Note: the PDK is modified. The flow below ran on IHP SG13G2 with a modified .lib file, in which the cells' delays, pin capacitances and power were randomly rescaled. The results are therefore not those of the original IHP SG13G2. The other PDK files (.lef, .gds, wire RC) are unchanged.

[src/rtl/adc_capture.sv]
// ---------------------------------------------------------------------------
// adc_capture
//
// Purpose:
//   Receive side of the two-channel ADC stream. Each accepted 32-bit beat is
//   unpacked into two signed 14-bit samples (RX channel, TX channel) and
//   registered. The block also provides:
//     - a block average of 2**LOG2_AVG samples per channel,
//     - sticky full-scale (overrange) flags,
//     - a watchdog that flags a stalled stream and drops the partial block.
//
// Parameters:
//   LOG2_AVG  log2 of samples per averaging block (0..8)
//   TIMEOUT   idle cycles without an accepted beat before LINK_LOST (2..65535)
//
// Ports:
//   clk                input   ADC clock, all logic on rising edge
//   rst                input   asynchronous, active-high reset
//   S_AXIS_ADC_tdata   input   [13:0] RX sample, [29:16] TX sample
//   S_AXIS_ADC_tvalid  input   beat valid
//   S_AXIS_ADC_tready  output  sink ready (1 from first edge after reset)
//   RX_ADC / TX_ADC    output  last accepted samples, signed
//   DATA_VALID         output  one-cycle pulse when RX_ADC/TX_ADC update
//   RX_AVG / TX_AVG    output  block averages, signed, floor rounding
//   AVG_VALID          output  one-cycle pulse when the averages update
//   OVR_CLR            input   clears both overrange flags
//   RX_OVR / TX_OVR    output  sticky full-scale flags
//   LINK_LOST          output  stream-idle watchdog flag
// ---------------------------------------------------------------------------
module adc_capture #(
    parameter int LOG2_AVG = 4,
    parameter int TIMEOUT  = 16
) (
    input  logic        clk,
    input  logic        rst,
    input  logic [31:0] S_AXIS_ADC_tdata,
    input  logic        S_AXIS_ADC_tvalid,
    output logic        S_AXIS_ADC_tready,
    output logic [13:0] RX_ADC,
    output logic [13:0] TX_ADC,
    output logic        DATA_VALID,
    output logic [13:0] RX_AVG,
    output logic [13:0] TX_AVG,
    output logic        AVG_VALID,
    input  logic        OVR_CLR,
    output logic        RX_OVR,
    output logic        TX_OVR,
    output logic        LINK_LOST
);

    localparam int SAMP_W = 14;
    // A full block of full-scale samples needs exactly LOG2_AVG extra bits.
    localparam int ACC_W  = SAMP_W + LOG2_AVG;
    localparam int CNT_W  = (LOG2_AVG > 0) ? LOG2_AVG : 1;
    localparam int IDLE_W = $clog2(TIMEOUT + 1);

    localparam logic [CNT_W-1:0]  CNT_LAST = CNT_W'((1 << LOG2_AVG) - 1);
    localparam logic [IDLE_W-1:0] IDLE_MAX = IDLE_W'(TIMEOUT);

    localparam logic [SAMP_W-1:0] FS_POS = 14'h1FFF;
    localparam logic [SAMP_W-1:0] FS_NEG = 14'h2000;

    // -----------------------------------------------------------------------
    // Shared control
    // -----------------------------------------------------------------------
    logic              r_tready;
    logic              r_data_valid;
    logic              r_avg_valid;
    logic              r_link_lost;
    logic [CNT_W-1:0]  r_blk_cnt;
    logic [IDLE_W-1:0] r_idle_cnt;

    logic              w_accept;
    logic              w_block_end;
    logic [IDLE_W-1:0] w_idle_next;
    logic              w_lost_rise;
    logic              w_unused_tdata;

    // Padding bits of the packed word are deliberately ignored.
    assign w_unused_tdata = ^{S_AXIS_ADC_tdata[31:30], S_AXIS_ADC_tdata[15:14]};

    assign w_accept    = S_AXIS_ADC_tvalid & r_tready;
    assign w_block_end = w_accept && (r_blk_cnt == CNT_LAST);

    always_comb begin
        w_idle_next = r_idle_cnt;
        if (w_accept) begin
            w_idle_next = '0;
        end else if (r_idle_cnt != IDLE_MAX) begin
            w_idle_next = r_idle_cnt + 1'b1;
        end
    end

    // Only the first cycle of a stall discards the partial block; once the
    // flag is up the accumulators are already empty.
    assign w_lost_rise = !r_link_lost && !w_accept && (w_idle_next == IDLE_MAX);

    always_ff @(posedge clk or posedge rst) begin
        if (rst) begin
            r_tready     <= 1'b0;
            r_data_valid <= 1'b0;
            r_avg_valid  <= 1'b0;
            r_link_lost  <= 1'b0;
            r_blk_cnt    <= '0;
            r_idle_cnt   <= '0;
        end else begin
            r_tready     <= 1'b1;
            r_data_valid <= w_accept;
            r_avg_valid  <= w_block_end;
            r_idle_cnt   <= w_idle_next;

            if (w_accept) begin
                r_link_lost <= 1'b0;
            end else if (w_idle_next == IDLE_MAX) begin
                r_link_lost <= 1'b1;
            end

            if (w_lost_rise) begin
                r_blk_cnt <= '0;
            end else if (w_accept) begin
                if (w_block_end) begin
                    r_blk_cnt <= '0;
                end else begin
                    r_blk_cnt <= r_blk_cnt + 1'b1;
                end
            end
        end
    end

    // -----------------------------------------------------------------------
    // Per-channel datapath: channel 0 = RX (bits 13:0), 1 = TX (bits 29:16)
    // -----------------------------------------------------------------------
    genvar gi;
    generate
        for (gi = 0; gi < 2; gi++) begin : gen_ch
            logic signed [SAMP_W-1:0] w_samp;
            logic signed [ACC_W-1:0]  w_ext;
            logic signed [ACC_W-1:0]  w_sum;
            logic signed [SAMP_W-1:0] w_avg;
            logic                     w_fullscale;

            logic signed [SAMP_W-1:0] r_samp;
            logic signed [ACC_W-1:0]  r_acc;
            logic signed [SAMP_W-1:0] r_avg;
            logic                     r_ovr;

            assign w_samp = S_AXIS_ADC_tdata[16*gi +: SAMP_W];
            assign w_ext  = ACC_W'(w_samp);
            assign w_sum  = r_acc + w_ext;
            // Dropping the low LOG2_AVG bits of a two's-complement sum is an
            // arithmetic shift with floor rounding.
            assign w_avg  = w_sum[ACC_W-1:LOG2_AVG];

            assign w_fullscale = (w_samp == FS_POS) || (w_samp == FS_NEG);

            always_ff @(posedge clk or posedge rst) begin
                if (rst) begin
                    r_samp <= '0;
                    r_acc  <= '0;
                    r_avg  <= '0;
                    r_ovr  <= 1'b0;
                end else begin
                    if (w_accept) begin
                        r_samp <= w_samp;
                    end

                    if (w_lost_rise) begin
                        r_acc <= '0;
                    end else if (w_accept) begin
                        if (w_block_end) begin
                            r_acc <= '0;
                            r_avg <= w_avg;
                        end else begin
                            r_acc <= w_sum;
                        end
                    end

                    // A new full-scale sample takes priority over a clear.
                    if (w_accept && w_fullscale) begin
                        r_ovr <= 1'b1;
                    end else if (OVR_CLR) begin
                        r_ovr <= 1'b0;
                    end
                end
            end
        end
    endgenerate

    // -----------------------------------------------------------------------
    // Outputs
    // -----------------------------------------------------------------------
    assign S_AXIS_ADC_tready = r_tready;
    assign DATA_VALID        = r_data_valid;
    assign AVG_VALID         = r_avg_valid;
    assign LINK_LOST         = r_link_lost;

    assign RX_ADC = gen_ch[0].r_samp;
    assign TX_ADC = gen_ch[1].r_samp;
    assign RX_AVG = gen_ch[0].r_avg;
    assign TX_AVG = gen_ch[1].r_avg;
    assign RX_OVR = gen_ch[0].r_ovr;
    assign TX_OVR = gen_ch[1].r_ovr;

endmodule

[config.mk]
export PLATFORM = ihp-sg13g2
export DESIGN_NAME = adc_capture
export DESIGN_NICKNAME = d
export VERILOG_FILES = /design/src/rtl/adc_capture.sv
export SDC_FILE = /design/constraint.sdc
export NUM_CORES = 1
export LEC_CHECK = 0
export ABC_AREA = 1
export ABC_CLOCK_PERIOD_IN_PS = 3400
export BUFFER_PORTS_ARGS = -buffer_cell sg13g2_buf_2
export CORE_MARGIN = 18
export CORE_UTILIZATION = 45
export CTS_BUF_LIST = sg13g2_buf_16
export CTS_CLUSTER_SIZE = 4
export DETAILED_ROUTE_END_ITERATION = 8
export LIB_FILES = /design/modified/sg13g2_stdcell_typ_1p20V_25C.lib
export MAX_ROUTING_LAYER = Metal4
export PLACE_DENSITY = 0.67
export SLEW_MARGIN = 15
export SYNTH_ARGS = -nofsm -noshare
export SYNTH_HDL_FRONTEND = slang
export SYNTH_SLANG_ARGS = --single-unit
[constraint.sdc]
create_clock -name clk -period 3.4 [get_ports clk]
set_clock_uncertainty 0.05 [all_clocks]
set_input_delay 0.51 -clock clk [delete_from_list [all_inputs] [get_ports clk]]
set_output_delay 0.51 -clock clk [all_outputs]
set_load 0.05 [all_outputs]
[ihp-sg13g2_excerpts/config.mk]
# From ihp-sg13g2/config.mk (excerpt)
# The design's config.mk overrides what is set with ?=.
export DONT_USE_CELLS += \
sg13g2_lgcp_1 \
sg13g2_sighold \
sg13g2_slgcp_1 \
sg13g2_dfrbp_2
export MIN_ROUTING_LAYER    ?= Metal2
export MAX_ROUTING_LAYER    ?= Metal5
[ihp-sg13g2_excerpts/tech.lef]
# From ihp-sg13g2/lef/sg13g2_tech.lef (excerpt)
LAYER Metal2
  TYPE ROUTING ;
  DIRECTION VERTICAL ;
  PITCH 0.48 ;
  WIDTH 0.20 ;
END Metal2
LAYER Metal3
  TYPE ROUTING ;
  DIRECTION HORIZONTAL ;
  PITCH 0.42 ;
  WIDTH 0.20 ;
END Metal3
LAYER Metal4
  TYPE ROUTING ;
  DIRECTION VERTICAL ;
  PITCH 0.48 ;
  WIDTH 0.20 ;
END Metal4
LAYER Metal5
  TYPE ROUTING ;
  DIRECTION HORIZONTAL ;
  PITCH 0.42 ;
  WIDTH 0.20 ;
END Metal5
# From ihp-sg13g2/lef/sg13g2_stdcell.lef (excerpt)
SITE CoreSite
  CLASS CORE ;
  SIZE 0.48 BY 3.78 ;
END CoreSite
[ihp-sg13g2_excerpts/setRC.tcl]
# From ihp-sg13g2/setRC.tcl (excerpt)
# Resistance in kohm and capacitance in pF, per um of wire. Final timing uses extracted values instead.
set_layer_rc -layer Metal2 -resistance 2.53519E-03 -capacitance 1.69121E-04
set_layer_rc -layer Metal3 -resistance 1.54329E-03 -capacitance 1.82832E-04
set_layer_rc -layer Metal4 -resistance 6.31424E-04 -capacitance 1.66454E-04
set_layer_rc -layer Metal5 -resistance 6.84051E-04 -capacitance 8.57431E-05
set_wire_rc -signal -resistance 2.07259E-03 -capacitance 1.73072E-04
set_wire_rc -clock -resistance 2.48603E-03 -capacitance 1.44812E-04
[ihp-sg13g2_excerpts/modified/cells.lib]
/* modified .lib: these are not the original PDK's values */
/* An excerpt, not the whole library; the values are the modified ones that the flow read. Cells:
   for some kinds of gate, the type with the most total area after synthesis. It also covers part of
   the worst setup path after synthesis. Delay tables are given for some arcs of that path, cut to
   the rows and columns near its slews and loads. Further tables are examples, with their first few
   index points only. Other cells, attributes and tables are omitted. */
/* /design/modified/sg13g2_stdcell_typ_1p20V_25C.lib (modified) */
library (sg13g2_stdcell_typ_1p20V_25C) {
  delay_model : table_lookup;
  capacitive_load_unit (1,pf);
  leakage_power_unit : "1pW";
  time_unit : "1ns";
  voltage_unit : "1V";
  nom_voltage : 1.2;
  power_lut_template (POWER_7x7ds1) {
    variable_1 : input_transition_time;
    variable_2 : total_output_net_capacitance;
  }
  lu_table_template (TIMING_DELAY_7x7ds1) {
    variable_1 : input_net_transition;
    variable_2 : total_output_net_capacitance;
  }
  power_lut_template (passive_POWER_7x1ds1) {
    variable_1 : input_transition_time;
  }
  cell (sg13g2_a21o_1) {
    area : 12.7008;
    cell_leakage_power : 123.471;
    pin (X) {
      direction : "output";
      function : "((A1*A2)+B1)";
      timing () {
        related_pin : "A1";
        timing_sense : positive_unate;
        timing_type : combinational;
        cell_rise (TIMING_DELAY_7x7ds1) {
          index_1 ("0.0186, 0.0966, 0.174");
          index_2 ("0.001, 0.0234");
          values ( \
            "0.102576, 0.192354", \
            "0.148137, 0.238073", \
            "0.180425, 0.271788" \
          );
        }
      }
    }
    pin (A1) {
      direction : "input";
      capacitance : 0.00233712;
    }
    pin (A2) {
      direction : "input";
      capacitance : 0.00241431;
    }
    pin (B1) {
      direction : "input";
      capacitance : 0.0022632;
    }
  }
  cell (sg13g2_and2_1) {
    area : 9.072;
    cell_leakage_power : 122.473;
    pin (X) {
      direction : "output";
      function : "(A*B)";
      timing () {
        related_pin : "A";
        timing_sense : positive_unate;
        timing_type : combinational;
        cell_rise (TIMING_DELAY_7x7ds1) {
          index_1 ("0.0186, 0.0966, 0.174");
          index_2 ("0.001, 0.0234");
          values ( \
            "0.0722643, 0.147239", \
            "0.107351, 0.183387", \
            "0.130376, 0.207313" \
          );
        }
      }
    }
    pin (A) {
      direction : "input";
      capacitance : 0.00195777;
    }
    pin (B) {
      direction : "input";
      capacitance : 0.00195281;
    }
  }
  cell (sg13g2_buf_8) {
    area : 23.5872;
    cell_leakage_power : 498.737;
    pin (X) {
      direction : "output";
      function : "A";
      timing () {
        related_pin : "A";
        timing_sense : positive_unate;
        timing_type : combinational;
        cell_rise (TIMING_DELAY_7x7ds1) {
          index_1 ("0.0186, 0.0966, 0.174");
          index_2 ("0.001, 0.1872");
          values ( \
            "0.0575465, 0.132572", \
            "0.0964889, 0.172726", \
            "0.121824, 0.200084" \
          );
        }
      }
    }
    pin (A) {
      direction : "input";
      capacitance : 0.00650999;
    }
  }
  cell (sg13g2_dfrbpq_1) {
    area : 48.9888;
    cell_leakage_power : 398.202;
    pin (Q) {
      direction : "output";
      function : "IQ";
      timing () {
        related_pin : "CLK";
        timing_sense : non_unate;
        timing_type : rising_edge;
        cell_rise (TIMING_DELAY_7x7ds1) {
          index_1 ("0.0186, 0.0966, 0.174");
          index_2 ("0.001, 0.0234");
          values ( \
            "0.2204, 0.312394", \
            "0.273375, 0.36618", \
            "0.309568, 0.402202" \
          );
        }
      }
    }
    pin (CLK) {
      direction : "input";
      capacitance : 0.00218805;
      internal_power () {
        rise_power (passive_POWER_7x1ds1) {
          index_1 ("0.0186, 0.0966");
          values ( \
            "0.0117096, 0.0113001" \
          );
        }
      }
    }
    pin (D) {
      direction : "input";
      capacitance : 0.0011215;
    }
    pin (RESET_B) {
      direction : "input";
      capacitance : 0.00401846;
    }
    ff (IQ,IQN) {
      clear : "RESET_B'";
      clocked_on : "CLK";
      next_state : "D";
    }
  }
  cell (sg13g2_inv_1) {
    area : 5.4432;
    cell_leakage_power : 57.9629;
    pin (Y) {
      direction : "output";
      function : "!(A)";
      timing () {
        related_pin : "A";
        timing_sense : negative_unate;
        timing_type : combinational;
        cell_rise (TIMING_DELAY_7x7ds1) {
          index_1 ("0.0186, 0.0966");
          index_2 ("0.001, 0.0234");
          values ( \
            "0.0203591, 0.0840479", \
            "0.0394351, 0.126105" \
          );
        }
      }
    }
    pin (A) {
      direction : "input";
      capacitance : 0.00240866;
    }
  }
  cell (sg13g2_mux2_1) {
    area : 18.144;
    cell_leakage_power : 192.144;
    pin (X) {
      direction : "output";
      function : "(!S*A0)+(S*A1)";
      timing () {
        related_pin : "A0";
        timing_sense : positive_unate;
        timing_type : combinational;
        cell_rise (TIMING_DELAY_7x7ds1) {
          index_1 ("0.0186, 0.0966, 0.174");
          index_2 ("0.001, 0.0234, 0.039");
          values ( \
            "0.112756, 0.213546, 0.276899", \
            "0.163441, 0.264706, 0.328197", \
            "0.197932, 0.300472, 0.364167" \
          );
        }
      }
    }
    pin (A0) {
      direction : "input";
      capacitance : 0.00250249;
    }
    pin (A1) {
      direction : "input";
      capacitance : 0.00259615;
    }
    pin (S) {
      direction : "input";
      capacitance : 0.00454528;
    }
  }
  cell (sg13g2_nand2_1) {
    area : 7.2576;
    cell_leakage_power : 40.6228;
    pin (Y) {
      direction : "output";
      function : "!(A*B)";
      timing () {
        related_pin : "A";
        timing_sense : negative_unate;
        timing_type : combinational;
        cell_rise (TIMING_DELAY_7x7ds1) {
          index_1 ("0.0186, 0.0966");
          index_2 ("0.001, 0.0234");
          values ( \
            "0.0197647, 0.0755685", \
            "0.0380239, 0.112676" \
          );
        }
      }
      internal_power () {
        related_pin : "B";
        rise_power (POWER_7x7ds1) {
          index_1 ("0.0186, 0.0966");
          index_2 ("0.001, 0.0234, 0.039");
          values ( \
            "0.00140025, 0.00150616, 0.00148844", \
            "0.00129074, 0.00140844, 0.00141217" \
          );
        }
      }
    }
    pin (A) {
      direction : "input";
      capacitance : 0.00251076;
    }
    pin (B) {
      direction : "input";
      capacitance : 0.00259096;
    }
  }
  cell (sg13g2_nand2_2) {
    area : 10.8864;
    pin (Y) {
      direction : "output";
      function : "!(A*B)";
      timing () {
        related_pin : "A";
        timing_sense : negative_unate;
        timing_type : combinational;
        cell_rise (TIMING_DELAY_7x7ds1) {
          index_1 ("0.0186, 0.0966, 0.174");
          index_2 ("0.001, 0.0468");
          values ( \
            "0.017787, 0.075423", \
            "0.0339056, 0.112536", \
            "0.0416937, 0.141778" \
          );
        }
        cell_fall (TIMING_DELAY_7x7ds1) {
          index_1 ("0.0186, 0.0966, 0.174, 0.3294");
          index_2 ("0.001, 0.0468");
          values ( \
            "0.0241503, 0.111784", \
            "0.0423379, 0.1478", \
            "0.0525997, 0.179083", \
            "0.0664119, 0.228303" \
          );
        }
      }
      timing () {
        related_pin : "B";
        timing_sense : negative_unate;
        timing_type : combinational;
        cell_fall (TIMING_DELAY_7x7ds1) {
          index_1 ("0.0186, 0.0966");
          index_2 ("0.001, 0.0468");
          values ( \
            "0.0291796, 0.115871", \
            "0.0498993, 0.148033" \
          );
        }
      }
    }
    pin (A) {
      direction : "input";
      capacitance : 0.00486471;
    }
    pin (B) {
      direction : "input";
      capacitance : 0.00497042;
    }
  }
  cell (sg13g2_nand3_1) {
    area : 9.072;
    pin (Y) {
      direction : "output";
      function : "!(A*B*C)";
      timing () {
        related_pin : "A";
        timing_sense : negative_unate;
        timing_type : combinational;
        cell_rise (TIMING_DELAY_7x7ds1) {
          index_1 ("0.0186, 0.0966");
          index_2 ("0.001, 0.0234");
          values ( \
            "0.0222882, 0.0777669", \
            "0.042886, 0.11516" \
          );
        }
      }
    }
    pin (A) {
      direction : "input";
      capacitance : 0.0025054;
    }
    pin (B) {
      direction : "input";
      capacitance : 0.00261826;
    }
    pin (C) {
      direction : "input";
      capacitance : 0.00259188;
    }
  }
  cell (sg13g2_nand4_1) {
    area : 10.8864;
    pin (Y) {
      direction : "output";
      function : "!(A*B*C*D)";
      timing () {
        related_pin : "A";
        timing_sense : negative_unate;
        timing_type : combinational;
        cell_fall (TIMING_DELAY_7x7ds1) {
          index_1 ("0.0186, 0.0966, 0.174");
          index_2 ("0.001, 0.0234");
          values ( \
            "0.0497137, 0.205503", \
            "0.0724569, 0.234466", \
            "0.0884816, 0.263388" \
          );
        }
      }
    }
    pin (A) {
      direction : "input";
      capacitance : 0.0024978;
    }
    pin (B) {
      direction : "input";
      capacitance : 0.002619;
    }
    pin (C) {
      direction : "input";
      capacitance : 0.00263529;
    }
    pin (D) {
      direction : "input";
      capacitance : 0.00260943;
    }
  }
  cell (sg13g2_nor2_1) {
    area : 7.2576;
    cell_leakage_power : 59.7049;
    pin (Y) {
      direction : "output";
      function : "!(A+B)";
      timing () {
        related_pin : "A";
        timing_sense : negative_unate;
        timing_type : combinational;
        cell_rise (TIMING_DELAY_7x7ds1) {
          index_1 ("0.0186, 0.0966, 0.174");
          index_2 ("0.001, 0.0234");
          values ( \
            "0.04027, 0.166", \
            "0.0629862, 0.195878", \
            "0.0753293, 0.221948" \
          );
        }
      }
    }
    pin (A) {
      direction : "input";
      capacitance : 0.00319271;
    }
    pin (B) {
      direction : "input";
      capacitance : 0.00306501;
    }
  }
  cell (sg13g2_o21ai_1) {
    area : 9.072;
    cell_leakage_power : 82.316;
    pin (Y) {
      direction : "output";
      function : "!((A1+A2)*B1)";
      timing () {
        related_pin : "A1";
        timing_sense : negative_unate;
        timing_type : combinational;
        cell_rise (TIMING_DELAY_7x7ds1) {
          index_1 ("0.0186, 0.0966");
          index_2 ("0.001, 0.0234");
          values ( \
            "0.0594889, 0.199028", \
            "0.08486, 0.227868" \
          );
        }
      }
      internal_power () {
        related_pin : "B1";
        rise_power (POWER_7x7ds1) {
          index_1 ("0.0186, 0.0966");
          index_2 ("0.001, 0.0234");
          values ( \
            "0.0019678, 0.00256453", \
            "0.00178959, 0.00229028" \
          );
        }
      }
    }
    pin (A1) {
      direction : "input";
      capacitance : 0.00269724;
    }
    pin (A2) {
      direction : "input";
      capacitance : 0.00267248;
    }
    pin (B1) {
      direction : "input";
      capacitance : 0.0025677;
    }
  }
  cell (sg13g2_tiehi) {
    area : 7.2576;
    cell_leakage_power : 40.0656;
    pin (L_HI) {
      direction : "output";
      function : "1";
    }
  }
  cell (sg13g2_xnor2_1) {
    area : 14.5152;
    cell_leakage_power : 132.442;
    pin (Y) {
      direction : "output";
      function : "!(A^B)";
      timing () {
        related_pin : "A";
        timing_sense : non_unate;
        timing_type : combinational;
        cell_rise (TIMING_DELAY_7x7ds1) {
          index_1 ("0.0186, 0.0966");
          index_2 ("0.001, 0.0234, 0.039");
          values ( \
            "0.0505884, 0.173366, 0.257003", \
            "0.0762022, 0.203282, 0.287257" \
          );
        }
      }
    }
    pin (A) {
      direction : "input";
      capacitance : 0.00522826;
    }
    pin (B) {
      direction : "input";
      capacitance : 0.00473213;
    }
  }
}
The following results are with the modified .lib, not the original.
## Word level (Yosys, flattened, before mapping)

Cells that the tools add are included.

- Flip-flop bits (word level): 107
- Output and inout bits: 62
- Word-level logic and storage cells: 57

- $add $sub $neg: 4
- Equal/unequal tests: 7
- Mux-type cells: 16
- Bitwise operators: 2
- Reduce and logical (&&, ||, !) cells: 14

Operators by type and width:

| operator | count |
|---|---|
| 2-to-1 mux 18 bit | 6 |
| adder 18 x 14 -> 18 bit | 2 |
| equality test 14 x 13 -> 1 bit (second input constant) | 2 |
| equality test 14 bit (second input constant) | 2 |
| 2-to-1 mux 4 bit | 3 |
| 2-to-1 mux 5 bit | 2 |
| nonzero test 2 bit | 4 |
| adder 5 x 1 -> 5 bit (second input constant) | 1 |
| equality test 5 bit (second input constant) | 1 |
| logical AND 1 bit | 5 |
| 2-to-1 mux 1 bit | 5 |
| inequality test 5 bit (second input constant) | 1 |
| adder 4 x 1 -> 4 bit (second input constant) | 1 |
| equality test 4 bit (second input constant) | 1 |
| AND reduction 3 bit | 1 |
| zero test 1 bit | 2 |
| logical OR 1 bit | 2 |
| AND 1 bit | 1 |
| NOT 1 bit | 1 |

## Logic depth before layout (Yosys ltp)

- Depth in word-level cells: 7
- Depth in mapped cells: 22
- Depth with buffers taken out: 22

## Worst setup path before layout

OpenSTA, ideal clock, no wires.

- Path type: input to register
- Start: in S_AXIS_ADC_tdata[16]
- End: reg gen_ch[1].r_avg[13] (netlist: TX_AVG[13])
- Arrival: 1597 ps
- Required time: 3186 ps
- Path slack: 1589 ps
- Stages: 22
- Path buffers: 0
- Path through: nand2_2 -> o21ai_1 -> nand2_2 -> nand3_1 -> nand3_1 -> nand2_2 -> nand2_2 -> nand2_2 -> nand3_1 -> nand2_2 -> nand3_1 -> nand2_2 -> nand3_1 -> nand2_2 -> nand4_1 -> nand2_2 -> nand2_2 -> nand2_1 -> nand2_2 -> nand2_2 -> nand2_2 -> nand2_2

- Longest elaborated chain between the ends: 1

Ends and longest elaborated chain:

| what | RTL line | source |
|---|---|---|
| from (decl) | 36 | `input logic [31:0] S_AXIS_ADC_tdata,` |
| adder 18 x 14 -> 18 bit | 149 | `assign w_sum = r_acc + w_ext;` |
| to (signal assigned) | 172 | `r_avg <= w_avg;` |
| to (decl) | 144 | `logic signed [SAMP_W-1:0] r_avg;` |

Every way passes these cells.
A chain may end at the register's enable or synchronous reset.

## Worst setup path after layout

- Start: in S_AXIS_ADC_tvalid
- End: reg gen_ch[1].r_acc[10]

- Longest elaborated chain between the ends: 5
- Elaborated cells on any way between the ends: 11
- Those cells by class: 1 x eq/ne; 4 x mux; 1 x bitwise; 5 x reduce/logical

Ends and longest elaborated chain:

| what | RTL line | source |
|---|---|---|
| from (decl) | 37 | `input logic S_AXIS_ADC_tvalid,` |
| AND 1 bit * | 82 | `assign w_accept = S_AXIS_ADC_tvalid & r_tready;` |
| 2-to-1 mux 5 bit (tied with other cells) | 87 | `if (w_accept) begin` |
| equality test 5 bit (tied with other cells) | 96 | `assign w_lost_rise = !r_link_lost && !w_accept && (w_idle_next == IDLE_MAX);` |
| logical AND 1 bit or 2-to-1 mux 18 bit (tied branches) | 96, 169 |  |
| 2-to-1 mux 18 bit or nonzero test 2 bit (tied branches) | - |  |
| to (signal assigned) | 174 | `r_acc <= w_sum;` |
| to (decl) | 143 | `logic signed [ACC_W-1:0] r_acc;` |

Mark *: on every way between the ends. The rest lies on a longest branch, timed or not. The select of a mux whose other input is x is not followed.

## Use of the excerpt's cells after synthesis

Instances and area:

| cell type | count | area (µm²) |
|---|---|---|
| dfrbpq_1 | 107 | 5241.8 |
| nand2_1 | 189 | 1371.7 |
| o21ai_1 | 76 | 689.5 |
| inv_1 | 106 | 577.0 |
| mux2_1 | 19 | 344.7 |
| nand3_1 | 36 | 326.6 |
| nand2_2 | 24 | 261.3 |
| xnor2_1 | 15 | 217.7 |
| a21o_1 | 13 | 165.1 |
| buf_8 | 7 | 165.1 |
| nand4_1 | 13 | 141.5 |
| and2_1 | 14 | 127.0 |
| nor2_1 | 13 | 94.3 |
| tiehi | 1 | 7.3 |
| other types (13) | 66 | 709.4 |
| total | 699 | 10440.0 |

## Worst setup path after synthesis, arc by arc

OpenSTA, ideal clock, no wires.

- Path type: input to register
- Input arrival: 0.5100 ns

Arc by arc:

| cell type | timing arc | transitions | input slew (ns) | fanout | output load (pF) | cell delay (ns) |
|---|---|---|---|---|---|---|
| nand2_2 | B->Y | rise->fall | 0.0000 | 3 | 0.0104 | 0.0414 |
| o21ai_1 | A1->Y | fall->rise | 0.0431 | 2 | 0.0081 | 0.1120 |
| nand2_2 | A->Y | rise->fall | 0.1038 | 3 | 0.0075 | 0.0585 |
| nand3_1 | A->Y | fall->rise | 0.0430 | 2 | 0.0051 | 0.0398 |
| nand3_1 | A->Y | rise->fall | 0.0392 | 2 | 0.0073 | 0.0779 |
| nand2_2 | A->Y | fall->rise | 0.0751 | 2 | 0.0098 | 0.0434 |
| nand2_2 | A->Y | rise->fall | 0.0360 | 1 | 0.0048 | 0.0358 |
| nand2_2 | A->Y | fall->rise | 0.0312 | 2 | 0.0049 | 0.0256 |
| nand3_1 | A->Y | rise->fall | 0.0208 | 2 | 0.0067 | 0.0691 |
| nand2_2 | A->Y | fall->rise | 0.0703 | 2 | 0.0049 | 0.0345 |
| nand3_1 | A->Y | rise->fall | 0.0265 | 2 | 0.0067 | 0.0709 |
| nand2_2 | A->Y | fall->rise | 0.0704 | 2 | 0.0049 | 0.0345 |
| nand3_1 | A->Y | rise->fall | 0.0265 | 2 | 0.0067 | 0.0709 |
| nand2_2 | A->Y | fall->rise | 0.0703 | 2 | 0.0051 | 0.0348 |
| nand4_1 | A->Y | rise->fall | 0.0268 | 2 | 0.0073 | 0.0958 |
| nand2_2 | A->Y | fall->rise | 0.1040 | 2 | 0.0098 | 0.0501 |
| nand2_2 | A->Y | rise->fall | 0.0400 | 2 | 0.0050 | 0.0371 |
| nand2_1 | A->Y | fall->rise | 0.0274 | 1 | 0.0050 | 0.0320 |
| nand2_2 | A->Y | rise->fall | 0.0369 | 1 | 0.0048 | 0.0360 |
| nand2_2 | A->Y | fall->rise | 0.0284 | 2 | 0.0099 | 0.0315 |
| nand2_2 | A->Y | rise->fall | 0.0352 | 1 | 0.0048 | 0.0356 |
| nand2_2 | A->Y | fall->rise | 0.0262 | 1 | 0.0011 | 0.0195 |

- Arrival: 1.5968 ns
- Required time: 3.1860 ns
- Path slack: 1.5893 ns

The following results are with the modified .lib, not the original.
==> metrics.txt <==
# TYPE chip_impl_metric gauge
chip_impl_info{name="status",value="finished, violations left"} 1
chip_impl_info{name="violated_checks",value="max-fanout violations"} 1
chip_impl_metric{name="drtIter0Drc",unit=""} 229
chip_impl_metric{name="netlist_area",unit="sq mm"} 0.0104
chip_impl_metric{name="detail_route.vias_per_cell",unit=""} 5.85
chip_impl_metric{name="die_height",unit="microns"} 188
chip_impl_metric{name="cellLeakagePower",unit="nW"} 524
chip_impl_metric{name="maxSlewViolCount",unit=""} 0
chip_impl_metric{name="cts.repair.resized",unit=""} 0
chip_impl_metric{name="fin_crit_sh",unit="%"} 68.5
chip_impl_metric{name="buffer_ports.inserted",unit=""} 93
chip_impl_metric{name="max-clock-path-buffers",unit=""} 2
chip_impl_metric{name="grt_pass1_wl",unit="microns"} 32300
chip_impl_metric{name="cts-htree-levels",unit=""} 4
chip_impl_metric{name="clkPwrFrac",unit="%"} 22.2
chip_impl_metric{name="fillCellCount",unit=""} 1281
chip_impl_metric{name="yosys_register_bits",unit=""} 107
chip_impl_metric{name="internal-power",unit="mW"} 3.83
chip_impl_metric{name="ant_nets",unit=""} 0
chip_impl_metric{name="wl_per_cell",unit="microns"} 24.1
chip_impl_metric{name="io_pins",unit=""} 98
chip_impl_metric{name="ys_warn_count",unit=""} 1
chip_impl_metric{name="placement_rows",unit=""} 40
chip_impl_metric{name="hold_depth",unit=""} 2
chip_impl_metric{name="placed_cells_incl_taps",unit=""} 808
chip_impl_metric{name="achievable-frequency",unit="GHz"} 0.429
chip_impl_metric{name="fanout_violations",unit=""} 1
chip_impl_metric{name="metal3RoutedLength",unit="microns"} 8360
chip_impl_metric{name="reg2reg_depth",unit=""} 12
chip_impl_info{name="synthDominantAreaCellType",value="sg13g2_dfrbpq_1"} 1
chip_impl_metric{name="drt_drc_violations_left",unit=""} 0
chip_impl_info{name="synth_top_cells_by_area",value="sg13g2_dfrbpq_1, sg13g2_nand2_1, sg13g2_o21ai_1, sg13g2_inv_1, sg13g2_mux2_1"} 1
chip_impl_metric{name="syn-instance-count",unit=""} 699
chip_impl_metric{name="layout.nets",unit=""} 863
chip_impl_metric{name="area_growth",unit="%"} 15.5
chip_impl_metric{name="die-area",unit="sq mm"} 0.0355
chip_impl_metric{name="fin_crit_period",unit="ps"} 2330
chip_impl_metric{name="yosysTopAreaCellShare",unit="%"} 50.2
chip_impl_info{name="worst_hold_path.endpoint",value="RX_ADC[5]"} 1
chip_impl_metric{name="crit_path_max_fanout",unit=""} 8
chip_impl_metric{name="place.gp.congestion",unit=""} 0.611
chip_impl_info{name="main_synth_ff_type",value="sg13g2_dfrbpq_1"} 1
chip_impl_metric{name="tap_cells",unit=""} 0
chip_impl_metric{name="syn-mean-instance-area",unit="sq um"} 14.9
chip_impl_metric{name="grt_start_max_net_pins",unit=""} 17
chip_impl_metric{name="cts.reportedPaths.clkPinSlew",unit="ps"} 20
chip_impl_metric{name="routed-via-count",unit=""} 4859
chip_impl_metric{name="cpPeakStageDelay",unit="ps"} 280
chip_impl_metric{name="route.metal4.wl",unit="microns"} 557
chip_impl_metric{name="dp_hpwl",unit="microns"} 16000
chip_impl_metric{name="timing.critical_path.arrival",unit="ps"} 2310
chip_impl_metric{name="final-hold-violation-count",unit=""} 0
chip_impl_metric{name="cts_post_setup_buffers_inserted",unit=""} 0
chip_impl_metric{name="place_ws",unit="ps"} 788
chip_impl_metric{name="grt-ovfl-total",unit=""} 0
chip_impl_metric{name="sw_frac_of_total",unit="%"} 26.7
chip_impl_metric{name="post_cts_hold_buffer_count",unit=""} 0
chip_impl_metric{name="ys_seq_area_share",unit="%"} 50.2
chip_impl_metric{name="stdcell_count",unit=""} 830
chip_impl_info{name="endpoint_kind",value="flop"} 1
chip_impl_metric{name="fraction_of_final_layout_cells_with_drive_strength_greater_than_1",unit="%"} 16.5
chip_impl_metric{name="chipWidth",unit="microns"} 188
chip_impl_metric{name="finalWirelength",unit="microns"} 20000
chip_impl_metric{name="grt_pass1_vias",unit=""} 5152
chip_impl_metric{name="setup-tns-final",unit="ps"} 0
chip_impl_metric{name="max_slew.worst_pin.slew",unit="ps"} 333
chip_impl_info{name="timing.critical_path.cells",value="buf_2, nand2_1, nor2_1, nand2_1, nor2_1, inv_1, nand2_1, nor2_1, buf_1, buf_1, buf_1, nand2_1, o21ai_1"} 1
chip_impl_metric{name="r2r_setup_slk",unit="ps"} 1150
chip_impl_metric{name="synth.net_count",unit=""} 735
chip_impl_info{name="hold_start",value="RX_ADC[5]"} 1
chip_impl_metric{name="netlist-cell-type-count",unit=""} 27
chip_impl_info{name="slowest_cell_on_the_critical_path",value="sg13g2_nor2_1"} 1
chip_impl_metric{name="setup_violations",unit=""} 0
chip_impl_metric{name="wirelength_metal2",unit="microns"} 11100
chip_impl_metric{name="final_critical_path_setup_slack",unit="ps"} 1070
chip_impl_metric{name="clkLatencyLatePin",unit="ps"} 210
chip_impl_metric{name="netSwitchingPower",unit="mW"} 1.40
chip_impl_metric{name="grt_antenna_before_repair",unit=""} 0
chip_impl_metric{name="initial_utilization",unit="%"} 45.5
chip_impl_info{name="grt_setup_unrepaired",value="false"} 1
chip_impl_metric{name="grt_use_total",unit="%"} 10.7
chip_impl_info{name="timing.rr.start",value="S_AXIS_ADC_tready"} 1
chip_impl_info{name="worstSetupStartpointType",value="primary input"} 1
chip_impl_info{name="clock_tree_from_tritoncts",value="done"} 1
chip_impl_info{name="criticalPathCategory",value="primary input to flop"} 1
chip_impl_metric{name="first_pass_detailed_route_iteration_total",unit=""} 4
chip_impl_metric{name="numCtsBuffers",unit=""} 17
chip_impl_info{name="min-delay-path-class",value="flop to flop"} 1
chip_impl_metric{name="placement.cell_area",unit="sq mm"} 0.0113
chip_impl_info{name="critical_path.reg2reg.endpoint",value="gen_ch[1].r_acc[10]"} 1
chip_impl_metric{name="cap_viol_max_count",unit=""} 0
chip_impl_metric{name="cts_sinks",unit=""} 107
chip_impl_info{name="clock_root_buffer",value="sg13g2_buf_16"} 1
chip_impl_metric{name="cellPowerDensity",unit="mW/mm^2"} 433
chip_impl_metric{name="pwr-share-seq",unit="%"} 49.2
chip_impl_info{name="cpMostUsedCell",value="sg13g2_nand2_1"} 1
chip_impl_metric{name="design_area",unit="sq mm"} 0.0121
chip_impl_metric{name="comb_power_share",unit="%"} 28.5
chip_impl_metric{name="required_time_of_the_worst_setup_path",unit="ps"} 3380
chip_impl_metric{name="power.ir.vdd_worst",unit="mV"} 9.79
chip_impl_metric{name="core",unit="sq mm"} 0.0229
chip_impl_metric{name="n_antenna_cell",unit=""} 0
chip_impl_metric{name="relSlewSlack",unit="%"} 86.7
flip-flops by register name, summed over array words and instances, names as in the netlist:
name               cells
gen_ch.r_acc          36
RX_ADC                14
RX_AVG                14
TX_ADC                14
TX_AVG                14
r_idle_cnt             5
r_blk_cnt              4
AVG_VALID              1
DATA_VALID             1
LINK_LOST              1
RX_OVR                 1
S_AXIS_ADC_tready      1
TX_OVR                 1
cell type report:
type,count,area [sq um],area share [%]
clock buffers,17,771,6.40
inverters,106,577,4.79
tie cells,1,7.26,0.0602
repair buffers,133,1130,9.41
multi-input cells,461,4300,35.7
flip-flops and latches,107,5240,43.5
clock inverters,5,27.2,0.226
worst max path at each step:
stage,depth (start not counted),to,startpoint
floorplan,1,AVG_VALID,rst
global placement,13,gen_ch[1].r_acc[7],S_AXIS_ADC_tvalid
detailed placement,13,gen_ch[1].r_acc[10],S_AXIS_ADC_tvalid
CTS,13,gen_ch[1].r_acc[10],S_AXIS_ADC_tvalid
global route,13,gen_ch[1].r_acc[10],S_AXIS_ADC_tvalid
finish,13,gen_ch[1].r_acc[10],S_AXIS_ADC_tvalid
stage by stage:
stage | util [%] | total power, mW | hold WS, ps
6_report | 52.6 | 5.22 | 305
3_3_place_gp | 49.1 | 4.02 | 293
4_1_cts | 52.6 | 5.25 | 308
3_5_place_dp | 49.1 | 4.07 | 297
2_1_floorplan | - | 3.67 | 293
5_1_grt | 52.6 | 5.48 | 323
synthesized netlist by cell type, types with 2 or more instances:
cell type	count
sg13g2_buf_4	3
sg13g2_dfrbpq_1	107
sg13g2_nand2_1	189
sg13g2_nor3_1	7
sg13g2_xnor2_1	15
sg13g2_nand2_2	24
sg13g2_xor2_1	12
sg13g2_nand4_1	13
sg13g2_nor2_1	13
sg13g2_o21ai_1	76
sg13g2_nand2b_2	3
sg13g2_buf_2	3
sg13g2_mux2_1	19
sg13g2_nand2b_1	11
sg13g2_buf_8	7
sg13g2_nand3_1	36
sg13g2_a21oi_1	2
sg13g2_buf_1	11
sg13g2_and2_1	14
sg13g2_a22oi_1	2
sg13g2_inv_1	106
sg13g2_nor4_1	6
sg13g2_a21o_1	13
sg13g2_nand3b_1	4
worst max-delay path, delay by kind of cell:
kind | cells | cell delay, ps
simple gates | 7 | 880
compound gates | 1 | 50
buf+inv | 5 | 850
power by group through the flow:
stage          clock network (mW)  registers, mW  logic (mW)
2_1_floorplan                   0           2.87       0.804
3_3_place_gp                    0           2.58        1.45
3_5_place_dp                    0           2.59        1.48
4_1_cts                      1.18           2.58        1.50
5_1_grt                      1.22           2.61        1.65
6_report                     1.16           2.57        1.49
routing by layer:
layer   share of wire [%]  track usage, %  vias to the layer above
Metal1                  -               -                     2554
Metal4                2.8           0.301                        0
Metal3                 42            11.5                       87
Metal5                  0               -                        -
Metal2                 55            20.2                     2218
cell families after synthesis:
logic type,count (synthesis),share of synthesized area (%)
AOI/OAI and AO/OA,93,8.57
xor gates and xnor gates,27,3.75
buffers and inverters,130,8.55
DFF,107,50.2
muxes,19,3.30
other,1,0.0695
and+or+nand+nor,322,25.5
cell usage in the layout (no fill, tap or decap), types with 15 or more instances in the layout:
| cell type | n |
|---|---|
| sg13g2_dfrbpq_1 | 107 |
| sg13g2_nand3_1 | 36 |
| sg13g2_buf_1 | 40 |
| sg13g2_o21ai_1 | 76 |
| sg13g2_xnor2_1 | 15 |
| sg13g2_buf_2 | 93 |
| sg13g2_nand2_1 | 189 |
| sg13g2_buf_16 | 17 |
| sg13g2_mux2_1 | 19 |
| sg13g2_inv_1 | 111 |
| sg13g2_nand2_2 | 24 |
(Power assumes the default switching activity.)
